==> src/rtl/meas_seq_ctrl_if.sv <==
// Shared-memory request/grant bundle between the samplers/MCU side and the
// measurement sequencer; master = requesters, slave = sequencer/arbiter.
interface meas_seq_ctrl_if;
   logic        wr_req;
   logic [15:0] wr_off;
   logic        wr_gnt;
   logic        rd_req;
   logic [19:0] rd_addr;
   logic        rd_gnt;
   logic [19:0] mem_addr;
   logic        mem_we;

   modport master (
      output wr_req, wr_off, rd_req, rd_addr,
      input  wr_gnt, rd_gnt, mem_addr, mem_we
   );

   modport slave (
      input  wr_req, wr_off, rd_req, rd_addr,
      output wr_gnt, rd_gnt, mem_addr, mem_we
   );
endinterface

==> src/rtl/meas_seq_ctrl.sv <==
// Measurement run sequencer: steps channels on cycle-sync edges and arbitrates
// sampler writes (into per-channel regions) against MCU reads of shared memory.
module meas_seq_ctrl #(
   parameter int MAX_CH      = 25,
   parameter int SYNC_STAGES = 2
) (
   input  logic              clk,
   input  logic              mcu_n_rst,
   input  logic              mcu_start,
   input  logic              ch_sync_in,
   meas_seq_ctrl_if.slave    bus,
   output logic [4:0]        ch_idx,
   output logic              sample_en,
   output logic              mcu_end,
   output logic              ovf
);

   localparam logic [19:0] IDLE_ADDR = 20'h7FFF0;
   localparam logic [4:0]  LAST_CH   = 5'(MAX_CH);

   typedef enum logic [1:0] {IDLE, RUN, DONE} state_t;

   // Bit 0 = mcu_start, bit 1 = ch_sync_in
   logic [1:0] async_in;
   logic [1:0] rise;

   assign async_in = {ch_sync_in, mcu_start};

   // Each chain holds SYNC_STAGES synchronizer flops plus a top delayed copy for edge detect
   genvar gi;
   generate
      for (gi = 0; gi < 2; gi++) begin : g_sync
         logic [SYNC_STAGES:0] chain_reg;
         always_ff @(posedge clk or negedge mcu_n_rst) begin
            if (!mcu_n_rst) begin
               chain_reg <= '0;
            end else begin
               chain_reg <= {chain_reg[SYNC_STAGES-1:0], async_in[gi]};
            end
         end
         assign rise[gi] = chain_reg[SYNC_STAGES-1] & ~chain_reg[SYNC_STAGES];
      end
   endgenerate

   logic start_rise;
   logic sync_rise;
   assign start_rise = rise[0];
   assign sync_rise  = rise[1];

   function automatic logic [19:0] region_base(input logic [4:0] ch);
      logic [19:0] n;
      n = 20'(ch);
      if (ch <= 5'd9)
         return (n - 20'd1) << 12;
      else if (ch <= 5'd13)
         return 20'h09000 + ((n - 20'd10) << 16);
      else
         return 20'h49000 + ((n - 20'd14) << 12);
   endfunction

   state_t      state_reg, state_next;
   logic [4:0]  ch_idx_reg, ch_idx_next;
   logic        sample_en_reg, sample_en_next;
   logic        mcu_end_reg, mcu_end_next;
   logic        ovf_reg, ovf_next;
   logic        wr_gnt_reg, wr_gnt_next;
   logic        rd_gnt_reg, rd_gnt_next;
   logic        mem_we_reg, mem_we_next;
   logic [19:0] mem_addr_reg, mem_addr_next;

   logic        wr_ok;
   logic        rd_ok;
   logic        wr_ovf;
   logic        big_region;
   logic [19:0] wr_base;

   always_comb begin
      state_next     = state_reg;
      ch_idx_next    = ch_idx_reg;
      sample_en_next = sample_en_reg;
      mcu_end_next   = mcu_end_reg;
      ovf_next       = ovf_reg;
      wr_gnt_next    = 1'b0;
      rd_gnt_next    = 1'b0;
      mem_we_next    = 1'b0;
      mem_addr_next  = IDLE_ADDR;

      // A requester just granted is still holding its request this cycle, so skip it
      wr_ok      = bus.wr_req && (state_reg == RUN) && (ch_idx_reg != 5'd0) && !wr_gnt_reg;
      rd_ok      = bus.rd_req && !rd_gnt_reg;
      big_region = (ch_idx_reg >= 5'd10) && (ch_idx_reg <= 5'd13);
      wr_ovf     = !big_region && (bus.wr_off[15:12] != 4'h0);
      wr_base    = region_base(ch_idx_reg);

      case (state_reg)
         IDLE, DONE: begin
            if (start_rise) begin
               state_next     = RUN;
               ch_idx_next    = 5'd0;
               sample_en_next = 1'b1;
               mcu_end_next   = 1'b0;
               ovf_next       = 1'b0;
            end
         end
         RUN: begin
            if (sync_rise) begin
               if (ch_idx_reg == LAST_CH) begin
                  state_next     = DONE;
                  ch_idx_next    = 5'd0;
                  sample_en_next = 1'b0;
                  mcu_end_next   = 1'b1;
               end else begin
                  ch_idx_next = ch_idx_reg + 5'd1;
               end
            end
         end
         default: state_next = IDLE;
      endcase

      // Writes use the pre-increment channel; an out-of-region offset is consumed but dropped
      if (wr_ok) begin
         wr_gnt_next = 1'b1;
         if (wr_ovf) begin
            mem_addr_next = mem_addr_reg;
            ovf_next      = 1'b1;
         end else begin
            mem_we_next   = 1'b1;
            mem_addr_next = wr_base + {4'h0, bus.wr_off};
         end
      end else if (rd_ok) begin
         rd_gnt_next   = 1'b1;
         mem_addr_next = bus.rd_addr;
      end
   end

   always_ff @(posedge clk or negedge mcu_n_rst) begin
      if (!mcu_n_rst) begin
         state_reg     <= IDLE;
         ch_idx_reg    <= 5'd0;
         sample_en_reg <= 1'b0;
         mcu_end_reg   <= 1'b0;
         ovf_reg       <= 1'b0;
         wr_gnt_reg    <= 1'b0;
         rd_gnt_reg    <= 1'b0;
         mem_we_reg    <= 1'b0;
         mem_addr_reg  <= IDLE_ADDR;
      end else begin
         state_reg     <= state_next;
         ch_idx_reg    <= ch_idx_next;
         sample_en_reg <= sample_en_next;
         mcu_end_reg   <= mcu_end_next;
         ovf_reg       <= ovf_next;
         wr_gnt_reg    <= wr_gnt_next;
         rd_gnt_reg    <= rd_gnt_next;
         mem_we_reg    <= mem_we_next;
         mem_addr_reg  <= mem_addr_next;
      end
   end

   assign ch_idx       = ch_idx_reg;
   assign sample_en    = sample_en_reg;
   assign mcu_end      = mcu_end_reg;
   assign ovf          = ovf_reg;
   assign bus.wr_gnt   = wr_gnt_reg;
   assign bus.rd_gnt   = rd_gnt_reg;
   assign bus.mem_we   = mem_we_reg;
   assign bus.mem_addr = mem_addr_reg;

endmodule

==> src/flat_wrapper.sv <==
// flat-port wrapper written by rule: the top's interface ports become plain ports
module meas_seq_ctrl_flat 
#(
   parameter int MAX_CH      = 25,
   parameter int SYNC_STAGES = 2
)
  (clk, mcu_n_rst, mcu_start, ch_sync_in, ch_idx, sample_en, mcu_end, ovf, bus_wr_req, bus_wr_off, bus_rd_req, bus_rd_addr, bus_wr_gnt, bus_rd_gnt, bus_mem_addr, bus_mem_we);
  meas_seq_ctrl_if bus_i ();
  input  logic clk;
  input  logic mcu_n_rst;
  input  logic mcu_start;
  input  logic ch_sync_in;
  output logic [4:0] ch_idx;
  output logic sample_en;
  output logic mcu_end;
  output logic ovf;
  input wire logic [$bits(bus_i.wr_req)-1:0] bus_wr_req;
  input wire logic [$bits(bus_i.wr_off)-1:0] bus_wr_off;
  input wire logic [$bits(bus_i.rd_req)-1:0] bus_rd_req;
  input wire logic [$bits(bus_i.rd_addr)-1:0] bus_rd_addr;
  output wire logic [$bits(bus_i.wr_gnt)-1:0] bus_wr_gnt;
  output wire logic [$bits(bus_i.rd_gnt)-1:0] bus_rd_gnt;
  output wire logic [$bits(bus_i.mem_addr)-1:0] bus_mem_addr;
  output wire logic [$bits(bus_i.mem_we)-1:0] bus_mem_we;
  assign bus_i.wr_req = bus_wr_req;
  assign bus_i.wr_off = bus_wr_off;
  assign bus_i.rd_req = bus_rd_req;
  assign bus_i.rd_addr = bus_rd_addr;
  assign bus_wr_gnt = bus_i.wr_gnt;
  assign bus_rd_gnt = bus_i.rd_gnt;
  assign bus_mem_addr = bus_i.mem_addr;
  assign bus_mem_we = bus_i.mem_we;
  meas_seq_ctrl #(.MAX_CH(MAX_CH), .SYNC_STAGES(SYNC_STAGES)) u_core (.clk(clk), .mcu_n_rst(mcu_n_rst), .mcu_start(mcu_start), .ch_sync_in(ch_sync_in), .bus(bus_i), .ch_idx(ch_idx), .sample_en(sample_en), .mcu_end(mcu_end), .ovf(ovf));
endmodule
==> config.mk <==
export PLATFORM = ihp-sg13g2
export DESIGN_NAME = meas_seq_ctrl_flat
export DESIGN_NICKNAME = d
export VERILOG_FILES = /design/src/rtl/meas_seq_ctrl_if.sv /design/src/rtl/meas_seq_ctrl.sv /design/src/flat_wrapper.sv
export SDC_FILE = /design/constraint.sdc
export NUM_CORES = 1
export LEC_CHECK = 0
export ABC_AREA = 0
export BUFFER_PORTS_ARGS = -buffer_cell sg13g2_buf_4
export CAP_MARGIN = 15
export CORE_AREA = 20 20 100 111
export CTS_CLUSTER_SIZE = 7
export DETAILED_ROUTE_END_ITERATION = 8
export DIE_AREA = 0 0 120 131
export PLACE_DENSITY = 0.83
export SYNTH_ARGS = -nofsm -noshare
export SYNTH_HDL_FRONTEND = slang
export SYNTH_SLANG_ARGS = --single-unit
==> constraint.sdc <==
create_clock -name clk -period 2.1 [get_ports clk]
set_input_delay 0.42 -clock clk [delete_from_list [all_inputs] [get_ports clk]]
set_output_delay 0.42 -clock clk [all_outputs]
set_load 0.01 [all_outputs]
# After elaboration in Yosys (flattened, before gate mapping)
# Cells that the tools add are included.
[classes] add_sub_neg=7 magnitude_cmp=3 n_eq_ne=7 muxes=30 bitwise=4 n_reduce_logical=17
[ops] cell="two-way mux 20 bit" count=5
[ops] cell="adder 16 x 20 -> 20 bit (first input constant)" count=1
[ops] cell="adder 19 x 20 -> 20 bit (first input constant)" count=1
[ops] cell="adder 20 x 16 -> 20 bit" count=1
[ops] cell="two-way mux 1 bit" count=15
[ops] cell="two-way mux 5 bit" count=3
[ops] cell="less-or-equal comparator 5 x 4 -> 1 bit (second input constant)" count=2
[ops] cell="case mux 5 bit (2 select lines)" count=1
[ops] cell="logical AND 1 bit" count=6
[ops] cell="two-way mux 2 bit" count=3
[ops] cell="AND reduction 3 bit" count=2
[ops] cell="subtractor 5 x 1 -> 6 bit (second input constant)" count=1
[ops] cell="subtractor 5 x 4 -> 6 bit (second input constant)" count=1
[ops] cell="adder 5 x 1 -> 5 bit (second input constant)" count=1
[ops] cell="equality test 5 bit (second input constant)" count=1
[ops] cell=">= comparator 5 x 4 -> 1 bit (second input constant)" count=1
[ops] cell="nonzero test 5 bit" count=1
[ops] cell="inequality test 2 x 1 -> 1 bit (second input constant)" count=2
[ops] cell="inequality test 2 bit (second input constant)" count=2
[ops] cell="case mux 1 bit (2 select lines)" count=2
[ops] cell="case mux 2 bit (2 select lines)" count=1
[ops] cell="AND reduction 4 bit" count=1
[ops] cell="nonzero test 4 bit" count=1
[ops] cell="subtractor 4 bit (second input constant)" count=1
[ops] cell="other kinds (8)" count=12
[totals] reg_bits=39 inputBits=42 output_inout_bits=31 word_cells=79

# Logic depth before layout (Yosys ltp)
# Gate-level depths: netlist of run 1.
[logic_depth] depth_word=7 ltp_mapped=10 ltp_nobuf=8

# Least setup slack after synthesis of run 1
# No wires, ideal clock.
[synth_timing] path_type="in2reg" start="input bus_wr_off[12]" end="register u_core.mem_addr_reg[16], in the netlist u_core.bus.mem_addr[16]" setup_time_ns=0.119 arrival_time_ns=1.391 required_time_ns=1.981 slack_ns=0.590 stages=9 n_path_buf=1 cell_sequence="buf_2 > o21ai_1 > a22oi_1 > o21ai_1 > nand2_2 > a221oi_1 > nor2_1 > xnor2_1 > a21o_1"
[synth_between] elab_chain_len=3 word_cells_on_any_way=6 cone_classes="add/sub (1); eq/ne (1); mux (2); reduce/logical (2)"
[synth_lines] item="from (decl)" line="flat_wrapper.sv:18" text="input wire logic [$bits(bus_i.wr_off)-1:0] bus_wr_off;"
[synth_lines] item="adder 20 x 16 -> 20 bit / nonzero test 4 bit (equally long branches)" line="meas_seq_ctrl.sv:128, meas_seq_ctrl.sv:92"
[synth_lines] item="two-way mux 20 bit / logical AND 1 bit (equally long branches)" line="meas_seq_ctrl.sv:123, meas_seq_ctrl.sv:92"
[synth_lines] item="two-way mux 20 bit / inequality test 2 bit (equally long branches)"
[synth_lines] item="to (signal assigned)" line="meas_seq_ctrl.sv:156" text="mem_addr_reg <= mem_addr_next;"
[synth_lines] item="to (decl)" line="meas_seq_ctrl.sv:69" text="logic [19:0] mem_addr_reg, mem_addr_next;"
# Parallel ways exist; a longest one is shown, timed or not. The select of a mux whose other input is x is not followed.
# A chain may end at the register's enable or synchronous reset.

# Worst setup path in the final report of run 1
[layout_timing] start="register u_core.ch_idx_reg[2], in the netlist u_core.ch_idx[2]" end="register u_core.mem_addr_reg[2], in the netlist u_core.bus.mem_addr[2]"
[layout_between] elab_chain_len=6 word_cells_on_any_way=15 cone_classes="add/sub (1); order compare (3); eq/ne (1); mux (4); reduce/logical (6)"
[layout_lines] item="from (decl)" line="meas_seq_ctrl.sv:62" text="logic [4:0] ch_idx_reg, ch_idx_next;"
[layout_lines] item="from (signal assigned)" line="meas_seq_ctrl.sv:149" text="ch_idx_reg <= ch_idx_next;"
[layout_lines] item="less-or-equal comparator 5 x 4 -> 1 bit" line="meas_seq_ctrl.sv:55, meas_seq_ctrl.sv:91"
[layout_lines] item="two-way mux 20 bit" line="meas_seq_ctrl.sv:55" text="else if (ch <= 5'd13)"
[layout_lines] item="two-way mux 20 bit" line="meas_seq_ctrl.sv:53" text="if (ch <= 5'd9)"
[layout_lines] item="adder 20 x 16 -> 20 bit" line="meas_seq_ctrl.sv:128" text="mem_addr_next = wr_base + {4'h0, bus.wr_off};"
[layout_lines] item="two-way mux 20 bit" line="meas_seq_ctrl.sv:123" text="if (wr_ovf) begin"
[layout_lines] item="two-way mux 20 bit" line="meas_seq_ctrl.sv:121" text="if (wr_ok) begin"
# Parallel ways exist; a longest one is shown, timed or not. The select of a mux whose other input is x is not followed.

==> results.tsv, run 1 <==
stage	metric	value	unit
outcome	status	complete, no violations	
floorplanning	Tapcells	0	
routing	starting DRC count in detailed routing	144	
worst_setup_path	worst r2r dst	u_core.bus.mem_addr[2]	
clocking	CTS max path bufs	2	
power	internal power	0.00198	W
global_route	initial antenna violation count	0	
synth	synth top area cells	dfrbpq_1, o21ai_1, inv_1, a21o_1, xnor2_1	
sta	Period minus WS final	1.66	ns
worst_setup_path	Req. time, crit path	2.18	ns
power	net switching power	0.000795	W
sta	Slew Viols, Final	0	
worst_setup_path	critical path's slowest cell	dfrbpq_1	
clocking	Sink Count	39	
power	leakage	153	nW
worst_setup_path	Crit. End Element	flop	
worst_setup_path	R2R depth	9	
floorplanning	Initial Util	0.553	
power	Clk pwr share	0.115	
cells_and_area	most frequent cells in the layout	buf_4, o21ai_1, dfrbpq_1	
clocking	level count of the clock H-tree	3	
synth	sequential share of the synthesized area	0.499	
power	Worst VDD drop	0.00556	V
synth	cell count after synthesis	250	
clocking	CTS tree	done	
synth	area fraction of the dominant cell type after synthesis	0.499	
clocking	Clock transition at path regs	0.05	ns
cells_and_area	commonest non-fill, non-tap cell in the layout	buf_4	
clocking	post-CTS sizing	0	
worst_setup_path	crit path cell chain	nor3_1, nand2_1, nand4_1, buf_1, nand3b_1, inv_1, buf_1, nand2_1, a22oi_1	
min_path	min-delay src	u_core.g_sync[0].chain_reg[0]	
synth	Synth cell types	30	
sta	Rel. slew slack	0.892	
place	Post-DP HPWL	6790	um
sta	Setup-failing EPs final	0	
worst_setup_path	largest stage delay on the critical path	0.25	ns
synth	Syn Nets	292	
sta	Fmax	0.602	GHz
sta	max-fanout violation count	0	
clocking	Post-CTS Setup Bufs	0	
min_path	Min-Delay Endpoint	u_core.g_sync[0].chain_reg[1]	
floorplanning	full die area	15700	sq um
place	pre-CTS setup slack	0.406	ns
routing	Final ANT Viol Nets	0	
sta	Slew @ Worst Pin	0.270	ns
place	GP Congestion	0.489	
routing	Via density	5.86	
cells_and_area	Synth-to-Final Area Change	31.4	%
synth	Ys Warns	1	
power	Net Sw Frac	0.287	
power	Logic pwr share	0.384	
clocking	hold_buf cts	0	
clocking	Num CTS Buffers	9	
min_path	Cells on Worst Hold Path	0	
worst_setup_path	Crit path max-delay family	simple AND/OR/NAND/NOR gates	
sta	Final Hold Fails	0	
floorplanning	Die H	131	um
sta	Clock Skew	0.00686	ns
synth	area leader, netlist	dfrbpq_1	
routing	# DRC	0	
cells_and_area	design area	5030	sq um
worst_setup_path	Worst Setup Start Kind	flop	
power	Seq pwr share	0.501	
place	placed cell count	331	
cells_and_area	Final nets	384	
floorplanning	die width	120	um
cells_and_area	fin cells	341	
power	Pwr Density	550	nW/um^2
global_route	first-pass GRT wire length	13200	um
routing	drt pass-1 iters	4	
synth	Mapped Area	3830	sq um
min_path	worst min path class	flop to flop	
cells_and_area	antenna diode count	0	
cells_and_area	max FFs per register	20	
global_route	Total GRT Usage	0.0753	
synth	#FFs+latches synth	39	
global_route	gr ovfl total	0	
worst_setup_path	CP max FO	8	
floorplanning	Core Rows	23	
sta	Final WS setup	0.440	ns
sta	RSZ-0062 raised after global routing	no	
global_route	largest net degree at the start of global routing	9	
routing	routed vias	1998	
sta	setup TNS	0	ns
job	Max-Cap Viols	0	
worst_setup_path	R2R Setup Slk	0.44	ns
worst_setup_path	WP data arrival	1.74	ns
floorplanning	IO Count	73	
sta	fin crit share	0.791	
worst_setup_path	crit path kind	flop to flop	
clocking	CTS root buf	buf_4	
place	Area after DPL	4900	sq um
floorplanning	Core Box Area	6930	sq um
routing	final wirelength	8420	um
synth	Post-Syn Area per Cell	15.3	sq um
cells_and_area	fraction of layout cells with a size suffix above 1	0.249	
global_route	vias in the first global route	1997	
worst_setup_path	reg2reg start	u_core.ch_idx[2]	
clocking	Worst-Skew Late Latency	0.22	ns
worst_setup_path	Buffers & Inverters on Critical Path	3	
place	PortBufs	72	
routing	wire length per cell	24.7	um
[power by group through the flow]
stage	clock, W	combinational [W]	sequential (W)
after global placement	0	0.00103	0.00139
after floorplan	0	0.000636	0.00139
after CTS	0.000328	0.00107	0.00139
after detailed placement	0	0.00106	0.00140
after global routing	0.000355	0.00118	0.00140
final	0.000319	0.00107	0.00139
[cell families (layout without fill, tap and decap cells)]
kind of cell,after synthesis,count (layout),synth area share
AOI/OAI and AO/OA,88,88,0.230
DFF,39,39,0.499
xor gates and xnor gates,9,9,0.0341
buffers and inverters,52,143,0.0923
and+or+nand+nor,62,62,0.145
[area by class of cell]
type,count,area [sq um]
inverters,38,209
multi-input cells,159,1570
clock buffers,9,131
clock inverters,1,5.44
flip-flops and latches,39,1910
fillers,342,1890
repair buffers,95,1210
[worst max-delay path by stage]
| stage | from | to | cells after the start |
|---|---|---|---|
| final | u_core.ch_idx[2] | u_core.bus.mem_addr[2] | 9 |
| after CTS | u_core.ch_idx[2] | u_core.bus.mem_addr[1] | 9 |
| after floorplan | bus_wr_off[12] | u_core.bus.mem_addr[16] | 9 |
| after global placement | bus_wr_off[12] | u_core.bus.mem_addr[16] | 10 |
| after detailed placement | bus_wr_off[12] | u_core.bus.mem_addr[16] | 10 |
| after global routing | u_core.ch_idx[2] | u_core.bus.mem_addr[1] | 9 |
[worst register-to-register path, stage by stage, from the launching register on]
cell      delay (ns)
dfrbpq_1        0.25
nor3_1          0.21
nand2_1         0.09
nand4_1         0.08
buf_1           0.16
nand3b_1        0.21
inv_1           0.11
buf_1           0.19
nand2_1         0.11
a22oi_1         0.11
[per-layer routing]
metal   global-route usage  vias up  wire length [um]
Metal3               0.116       47              3800
Metal5                   0        -                 0
Metal1                   -     1045                 -
Metal2               0.194      906              4390
Metal4                   0        0               216
[synth_stat cells]
master,instances
nor4_1,2
xnor2_1,8
o21ai_1,53
inv_2,1
dfrbpq_1,39
nand2_1,13
buf_2,3
nand3_1,2
a22oi_1,10
or2_1,2
nor3_1,4
nand2b_1,9
a21o_1,12
and3_1,1
buf_4,3
nand4_1,1
and2_1,4
nand2_2,1
xor2_1,1
nor2b_2,1
buf_1,7
nor2_2,1
nand3b_1,4
inv_1,37
or3_1,1
buf_8,1
a221oi_1,4
nor2_1,10
nor2b_1,6
a21oi_1,9
[metrics by stage]
stage | hold WS (ns) | utilization | total power [W]
global route | 0.205 | 0.727 | 0.00294
CTS | 0.196 | 0.727 | 0.00278
detailed placement | 0.185 | 0.707 | 0.00246
global placement | 0.185 | 0.707 | 0.00242
finish | 0.197 | 0.727 | 0.00277
floorplan | 0.184 | - | 0.00203
(Power assumes the default switching activity.)
==> run 2: changes to the inputs <==
--- a/config.mk
+++ b/config.mk
@@ -5,14 +5,14 @@
 export SDC_FILE = /design/constraint.sdc
 export NUM_CORES = 1
 export LEC_CHECK = 0
-export ABC_AREA = 0
+export ABC_AREA = 1
 export BUFFER_PORTS_ARGS = -buffer_cell sg13g2_buf_4
 export CAP_MARGIN = 15
-export CORE_AREA = 20 20 100 111
+export CORE_AREA = 20 20 107 118
 export CTS_CLUSTER_SIZE = 7
 export DETAILED_ROUTE_END_ITERATION = 8
-export DIE_AREA = 0 0 120 131
-export PLACE_DENSITY = 0.83
+export DIE_AREA = 0 0 127 138
+export PLACE_DENSITY = 0.72
 export SYNTH_ARGS = -nofsm -noshare
 export SYNTH_HDL_FRONTEND = slang
 export SYNTH_SLANG_ARGS = --single-unit
==> constraint.sdc (replaced) <==
create_clock -name clk -period 1.3 [get_ports clk]
set_input_delay 0.26 -clock clk [delete_from_list [all_inputs] [get_ports clk]]
set_output_delay 0.26 -clock clk [all_outputs]
set_load 0.01 [all_outputs]
==> run 2 against run 1 <==
  * Largest cell class unchanged
  * Cell count is 21% higher
  * Worst setup slack got worse by 0.53 ns
  * The run now ends with negative setup slack unresolved
  * Area after synthesis is 4.2% lower
  * Sequential power rose by 66%
==> results.tsv, run 2 <==
stage	metric	value	unit
routing	wire length per cell	22.0	um
sta	Clock Skew	0.00462	ns
synth	area leader, netlist	dfrbpq_1	
cells_and_area	most frequent cells in the layout	buf_4, buf_1, inv_1	
job	Max-Cap Viols	0	
floorplanning	Die H	138	um
sta	setup TNS	-0.792	ns
place	PortBufs	72	
synth	area fraction of the dominant cell type after synthesis	0.521	
sta	Slew @ Worst Pin	0.201	ns
routing	Via density	5.24	
sta	max-fanout violation count	0	
synth	post-synthesis compound-gate area fraction	0.180	
power	Worst VDD drop	0.00875	V
worst_setup_path	Crit. End Element	flop	
clocking	level count of the clock H-tree	3	
routing	drt pass-1 iters	4	
cells_and_area	Synth-to-Final Area Change	54.2	%
routing	# DRC	0	
routing	routed vias	2164	
global_route	initial antenna violation count	0	
floorplanning	IO Count	73	
synth	main combinational cell family by area after synthesis	simple AND/OR/NAND/NOR gates	
floorplanning	Tapcells	0	
synth	post-synthesis xor/xnor area fraction	0.0237	
clocking	Clock transition at path regs	0.04	ns
cells_and_area	Fillers	424	
clocking	CTS tree	done	
clocking	hold_buf cts	0	
synth	#FFs+latches synth	39	
sta	Period minus WS final	1.40	ns
floorplanning	Core Rows	25	
worst_setup_path	WP data arrival	1.50	ns
place	Area after DPL	5070	sq um
synth	Synth cell types	23	
worst_setup_path	Req. time, crit path	1.40	ns
sta	Setup-failing EPs final	17	
synth	sequential share of the synthesized area	0.521	
sta	fin crit share	1.07	
synth	Mapped Area	3670	sq um
clocking	Num CTS Buffers	9	
routing	starting DRC count in detailed routing	127	
cells_and_area	fin cells	413	
floorplanning	full die area	17500	sq um
cells_and_area	max FFs per register	20	
routing	final wirelength	9080	um
power	leakage	196	nW
routing	Final ANT Viol Nets	0	
synth	most frequent cell after synthesis	inv_1	
floorplanning	die width	127	um
global_route	gr ovfl total	0	
cells_and_area	design area	5660	sq um
min_path	worst min path class	primary input to flop	
global_route	vias in the first global route	2044	
cells_and_area	Final nets	450	
worst_setup_path	Worst Setup Start Kind	flop	
global_route	first-pass GRT wire length	13000	um
synth	Syn Nets	294	
sta	Final WS setup	-0.0954	ns
sta	Rel. slew slack	0.920	
floorplanning	Core Box Area	8160	sq um
synth	top cells by count, synth	inv_1, a21oi_1, dfrbpq_1	
place	Post-DP HPWL	6740	um
place	GP Congestion	0.517	
synth	Ys Warns	1	
clocking	Worst-Skew Late Latency	0.22	ns
power	total power	0.00524	W
clocking	Sink Count	39	
synth	post-synthesis mux area share	0	
worst_setup_path	crit path kind	flop to flop	
outcome	failing checks	negative setup slack	
global_route	largest net degree at the start of global routing	9	
synth	synth top area cells	dfrbpq_1, a21oi_1, inv_1, nand2_1, o21ai_1	
clocking	CTS root buf	buf_4	
place	placed cell count	369	
sta	RSZ-0062 raised after global routing	yes	
power	Pwr Density	925	nW/um^2
synth	cell count after synthesis	252	
cells_and_area	antenna diode count	0	
cells_and_area	fin util	0.693	
synth	Post-Syn Area per Cell	14.6	sq um
clocking	CTS max path bufs	2	
global_route	Total GRT Usage	0.0668	
sta	Fmax	0.717	GHz
outcome	status	finished, violations left	
synth	ys flop type	dfrbpq_1	
worst_setup_path	CP max FO	4	
sta	Slew Viols, Final	0	
cells_and_area	fraction of layout cells with a size suffix above 1	0.346	
cells_and_area	commonest non-fill, non-tap cell in the layout	buf_4	
floorplanning	Initial Util	0.450	
synth	simple logic cell fraction of the synthesized area	0.181	
sta	Final Hold Fails	0	
==> run 2: changes by cell type in the layout (fill, tap and decap cells not counted), moves of 10 or more <==
cell     delta
a21o_1     -10
a21oi_1    +22
a21oi_2    +11
buf_1      +36
buf_2      +21
inv_1      +11
nand2_1    +15
o21ai_1    -38
==> run 2: critical path, cell delays in order (launching register included) <==
cell and delay, ns:
dfrbpq_2 0.22, nand3_1 0.13, nand3_1 0.11, buf_2 0.11, a21oi_2 0.06, o21ai_1 0.16, nand2_1 0.09, nand2_2 0.05
nand2_2 0.05, nand2_2 0.05, nand3_1 0.09, nand2_1 0.06, nand2_2 0.05, a21oi_2 0.05
==> run 2: path summary, 6_finish.rpt <==
path | startpoint | end | slack (ns) | cells after the start
max | u_core.ch_idx[3] | u_core.bus.mem_addr[17] | -0.1 | 13
max reg2reg | u_core.ch_idx[3] | u_core.bus.mem_addr[17] | -0.1 | 13
min reg2reg | u_core.g_sync[0].chain_reg[0] | u_core.g_sync[0].chain_reg[1] | 0.20 | 0
min | ch_sync_in | u_core.g_sync[1].chain_reg[0] | 0.12 | 1
max in group asynchronous | mcu_n_rst | u_core.bus.mem_addr[11] | 0.66 | 3
min in group asynchronous | mcu_n_rst | u_core.bus.mem_addr[2] | 0.24 | 1
==> run 2: power breakdown <==
group	internal [W]	switching, W
clock	0.000308	0.000282
sequential	0.00219	0.000129
combinational	0.00118	0.00115
==> run 2: layer usage <==
metal | part of all wire | routed length (um) | GRT usage
Metal2 | 0.58 | 5260 | 0.183
Metal3 | 0.38 | 3430 | 0.0945
Metal4 | 0.043 | 386 | 0
Metal5 | 0 | 0 | 0
==> run 2: repair_timing <==
item	in CTS	in global routing
gates resized for setup	12	36
setup endpoints to repair	17	23
pin swaps	6	15
gates cloned	0	0
setup buffers	14	18
==> run 2: cells by family after synthesis <==
family	count (synthesis)
simple gates	79
flops	39
xor+xnor	6
buf+inv	59
compound gates	69
==> run 2: final cells by class <==
| cell class | count | area, sq um | area share |
|---|---|---|---|
| inverter | 52 | 294 | 0.0519 |
| sequential | 39 | 1920 | 0.339 |
| clock inverter | 1 | 5.44 | 0.000962 |
| timing repair buffer | 152 | 1780 | 0.315 |
| multi-input combinational | 154 | 1480 | 0.262 |
| clock buffer | 15 | 174 | 0.0308 |
==> run 2: per-stage QoR <==
stage	hold WS [ns]	setup WS (ns)
2_1_floorplan	0.184	0.00156
3_3_place_gp	0.184	-0.0578
3_5_place_dp	0.187	-0.0948
4_1_cts	0.109	-0.0683
5_1_grt	0.0957	-0.214
6_report	0.124	-0.0954
==> run 3: changes to the inputs <==
--- a/config.mk
+++ b/config.mk
@@ -13,6 +13,7 @@
 export DETAILED_ROUTE_END_ITERATION = 8
 export DIE_AREA = 0 0 127 138
 export PLACE_DENSITY = 0.72
+export SKIP_LAST_GASP = 1
 export SYNTH_ARGS = -nofsm -noshare
 export SYNTH_HDL_FRONTEND = slang
 export SYNTH_SLANG_ARGS = --single-unit
==> run 3 against run 2 <==
  * The run still ends with negative setup slack unresolved
  * Clock-buffer cell count did not move
  * Flip-flop and latch count did not move
  * Sequential power barely moved
  * Cell count rose by 0.73%
  * Critical path depth fell by 1
  * Largest cell class unchanged
  * Sequential share of layout area fell by 0.21 points
  * Design area rose by 0.61%
  * Via count rose by 1.2%
  * Worst setup slack got worse by 0.042 ns
  * Hold slack barely moved
  * Critical path type unchanged
  * Global-route usage barely moved
  * Maximum frequency fell by 2.9%
==> results.tsv, run 3 (same netlist as run 2, synthesis figures left out) <==
stage	metric	value	unit
outcome	status	finished, violations left	
outcome	failing checks	negative setup slack	
sta	Slew Viols, Final	0	
power	leakage	196	nW
worst_setup_path	crit path kind	flop to flop	
global_route	Metal2 Use GR	0.183	
cells_and_area	commonest non-fill, non-tap cell in the layout	buf_4	
clocking	CTS root buf	buf_4	
place	PortBufs	72	
worst_setup_path	Worst Setup Start Kind	flop	
floorplanning	Initial Util	0.450	
clocking	Sink Count	39	
place	Area after DPL	5070	sq um
floorplanning	Core Rows	25	
routing	final wirelength	9100	um
floorplanning	Tapcells	0	
sta	fin crit share	1.11	
floorplanning	IO Count	73	
global_route	Total GRT Usage	0.0668	
global_route	GR Util Metal4	0	
routing	Via density	5.26	
sta	Final WS setup	-0.138	ns
global_route	first-pass GRT wire length	13000	um
power	Logic pwr share	0.446	
sta	Period minus WS final	1.44	ns
clocking	Clock transition at path regs	0.04	ns
cells_and_area	design area	5690	sq um
global_route	layer with the highest usage	Metal2	
power	Net Sw Frac	0.298	
routing	starting DRC count in detailed routing	170	
cells_and_area	antenna diode count	0	
power	Seq pwr share	0.441	
power	Clk pwr share	0.112	
floorplanning	Core Box Area	8160	sq um
sta	Fmax	0.696	GHz
routing	wire length per cell	21.9	um
global_route	initial antenna violation count	0	
sta	RSZ-0062 raised after global routing	yes	
clocking	CTS max path bufs	2	
cells_and_area	Synth-to-Final Area Change	55.1	%
worst_setup_path	Crit. End Element	flop	
power	net switching power	0.00157	W
clocking	Worst-Skew Late Latency	0.22	ns
worst_setup_path	Req. time, crit path	1.39	ns
clocking	level count of the clock H-tree	3	
clocking	Num CTS Buffers	9	
sta	Final Hold Fails	0	
global_route	gr ovfl total	0	
power	total power	0.00525	W
cells_and_area	fraction of layout cells with a size suffix above 1	0.334	
worst_setup_path	WP data arrival	1.53	ns
global_route	GR Metal3 Demand/Resource	0.0943	
clocking	CTS tree	done	
routing	routed vias	2189	
routing	# DRC	0	
sta	hold_ws	0.124	ns
place	Post-DP HPWL	6740	um
worst_setup_path	CP max FO	4	
routing	drt pass-1 iters	4	
place	GP Congestion	0.517	
cells_and_area	max FFs per register	20	
floorplanning	Die H	138	um
job	Max-Cap Viols	0	
cells_and_area	Final nets	453	
min_path	worst min path class	primary input to flop	
sta	max-fanout violation count	0	
sta	Setup-failing EPs final	21	
sta	Clock Skew	0.00531	ns
clocking	hold_buf cts	0	
place	pre-CTS setup slack	-0.0948	ns
sta	Slew @ Worst Pin	0.194	ns
power	internal power	0.00368	W
cells_and_area	most frequent cells in the layout	buf_4, buf_1, inv_1	
cells_and_area	fin util	0.697	
global_route	vias in the first global route	2038	
power	Pwr Density	921	nW/um^2
sta	Rel. slew slack	0.923	
global_route	largest net degree at the start of global routing	9	
floorplanning	die width	127	um
routing	Final ANT Viol Nets	0	
floorplanning	full die area	17500	sq um
power	Worst VDD drop	0.00861	V
-- run 3: timing repair --
item | in CTS | in global routing
setup endpoints to repair | 17 | 23
pin swaps | 6 | 16
gates resized for setup | 10 | 37
cloned | 0 | 0
setup buffers | 14 | 19
-- run 3: final timing paths --
check                                                    from                            end  slack, ns  cells past startpoint
worst max register to register               u_core.ch_idx[3]        u_core.bus.mem_addr[12]      -0.14                     12
max in group asynchronous                           mcu_n_rst        u_core.bus.mem_addr[11]       0.67                      3
worst min-delay path                               ch_sync_in  u_core.g_sync[1].chain_reg[0]       0.12                      1
worst max-delay path                         u_core.ch_idx[3]        u_core.bus.mem_addr[12]      -0.14                     12
min in group asynchronous                           mcu_n_rst         u_core.bus.mem_addr[2]       0.24                      1
worst min register to register  u_core.g_sync[0].chain_reg[0]  u_core.g_sync[0].chain_reg[1]       0.20                      0
-- run 3: final cells by class --
type                            count  area [sq um]
Inverter                           52           290
Clock inverter                      1          5.44
Sequential cell                    39          1920
Timing Repair Buffer              155          1810
Multi-Input combinational cell    154          1490
Fill cell                         420          2470
Clock buffer                       15           174
-- run 3: critical path: stages, from the launching register on --
cell and delay (ns):
dfrbpq_2 0.22, nand3_1 0.13, nand3_1 0.11, buf_2 0.11
buf_1 0.07, buf_1 0.07, buf_1 0.07, nand2_2 0.06
nor2_2 0.13, buf_2 0.13, buf_8 0.09, a21oi_2 0.03
a22oi_1 0.09
-- run 3: power groups by stage --
stage               logic, W  registers [W]  clock network [W]
global placement     0.00193        0.00232                  0
CTS                  0.00207        0.00231           0.000603
detailed placement   0.00197        0.00234                  0
floorplan           0.000999        0.00236                  0
global route         0.00256        0.00233           0.000644
finish               0.00234        0.00232           0.000590
-- run 3: stage by stage --
stage	std cells	TNS [ns]
final	416	-1.93
after global routing	416	-3.89
after CTS	399	-0.302
after detailed placement	369	-0.673
after global placement	369	-0.0618
after floorplan	252	0
-- run 3: metal layers --
metal | routed length [um] | part of all wire
Metal5 | 0 | 0
Metal2 | 5270 | 0.58
Metal4 | 424 | 0.047
Metal3 | 3410 | 0.37
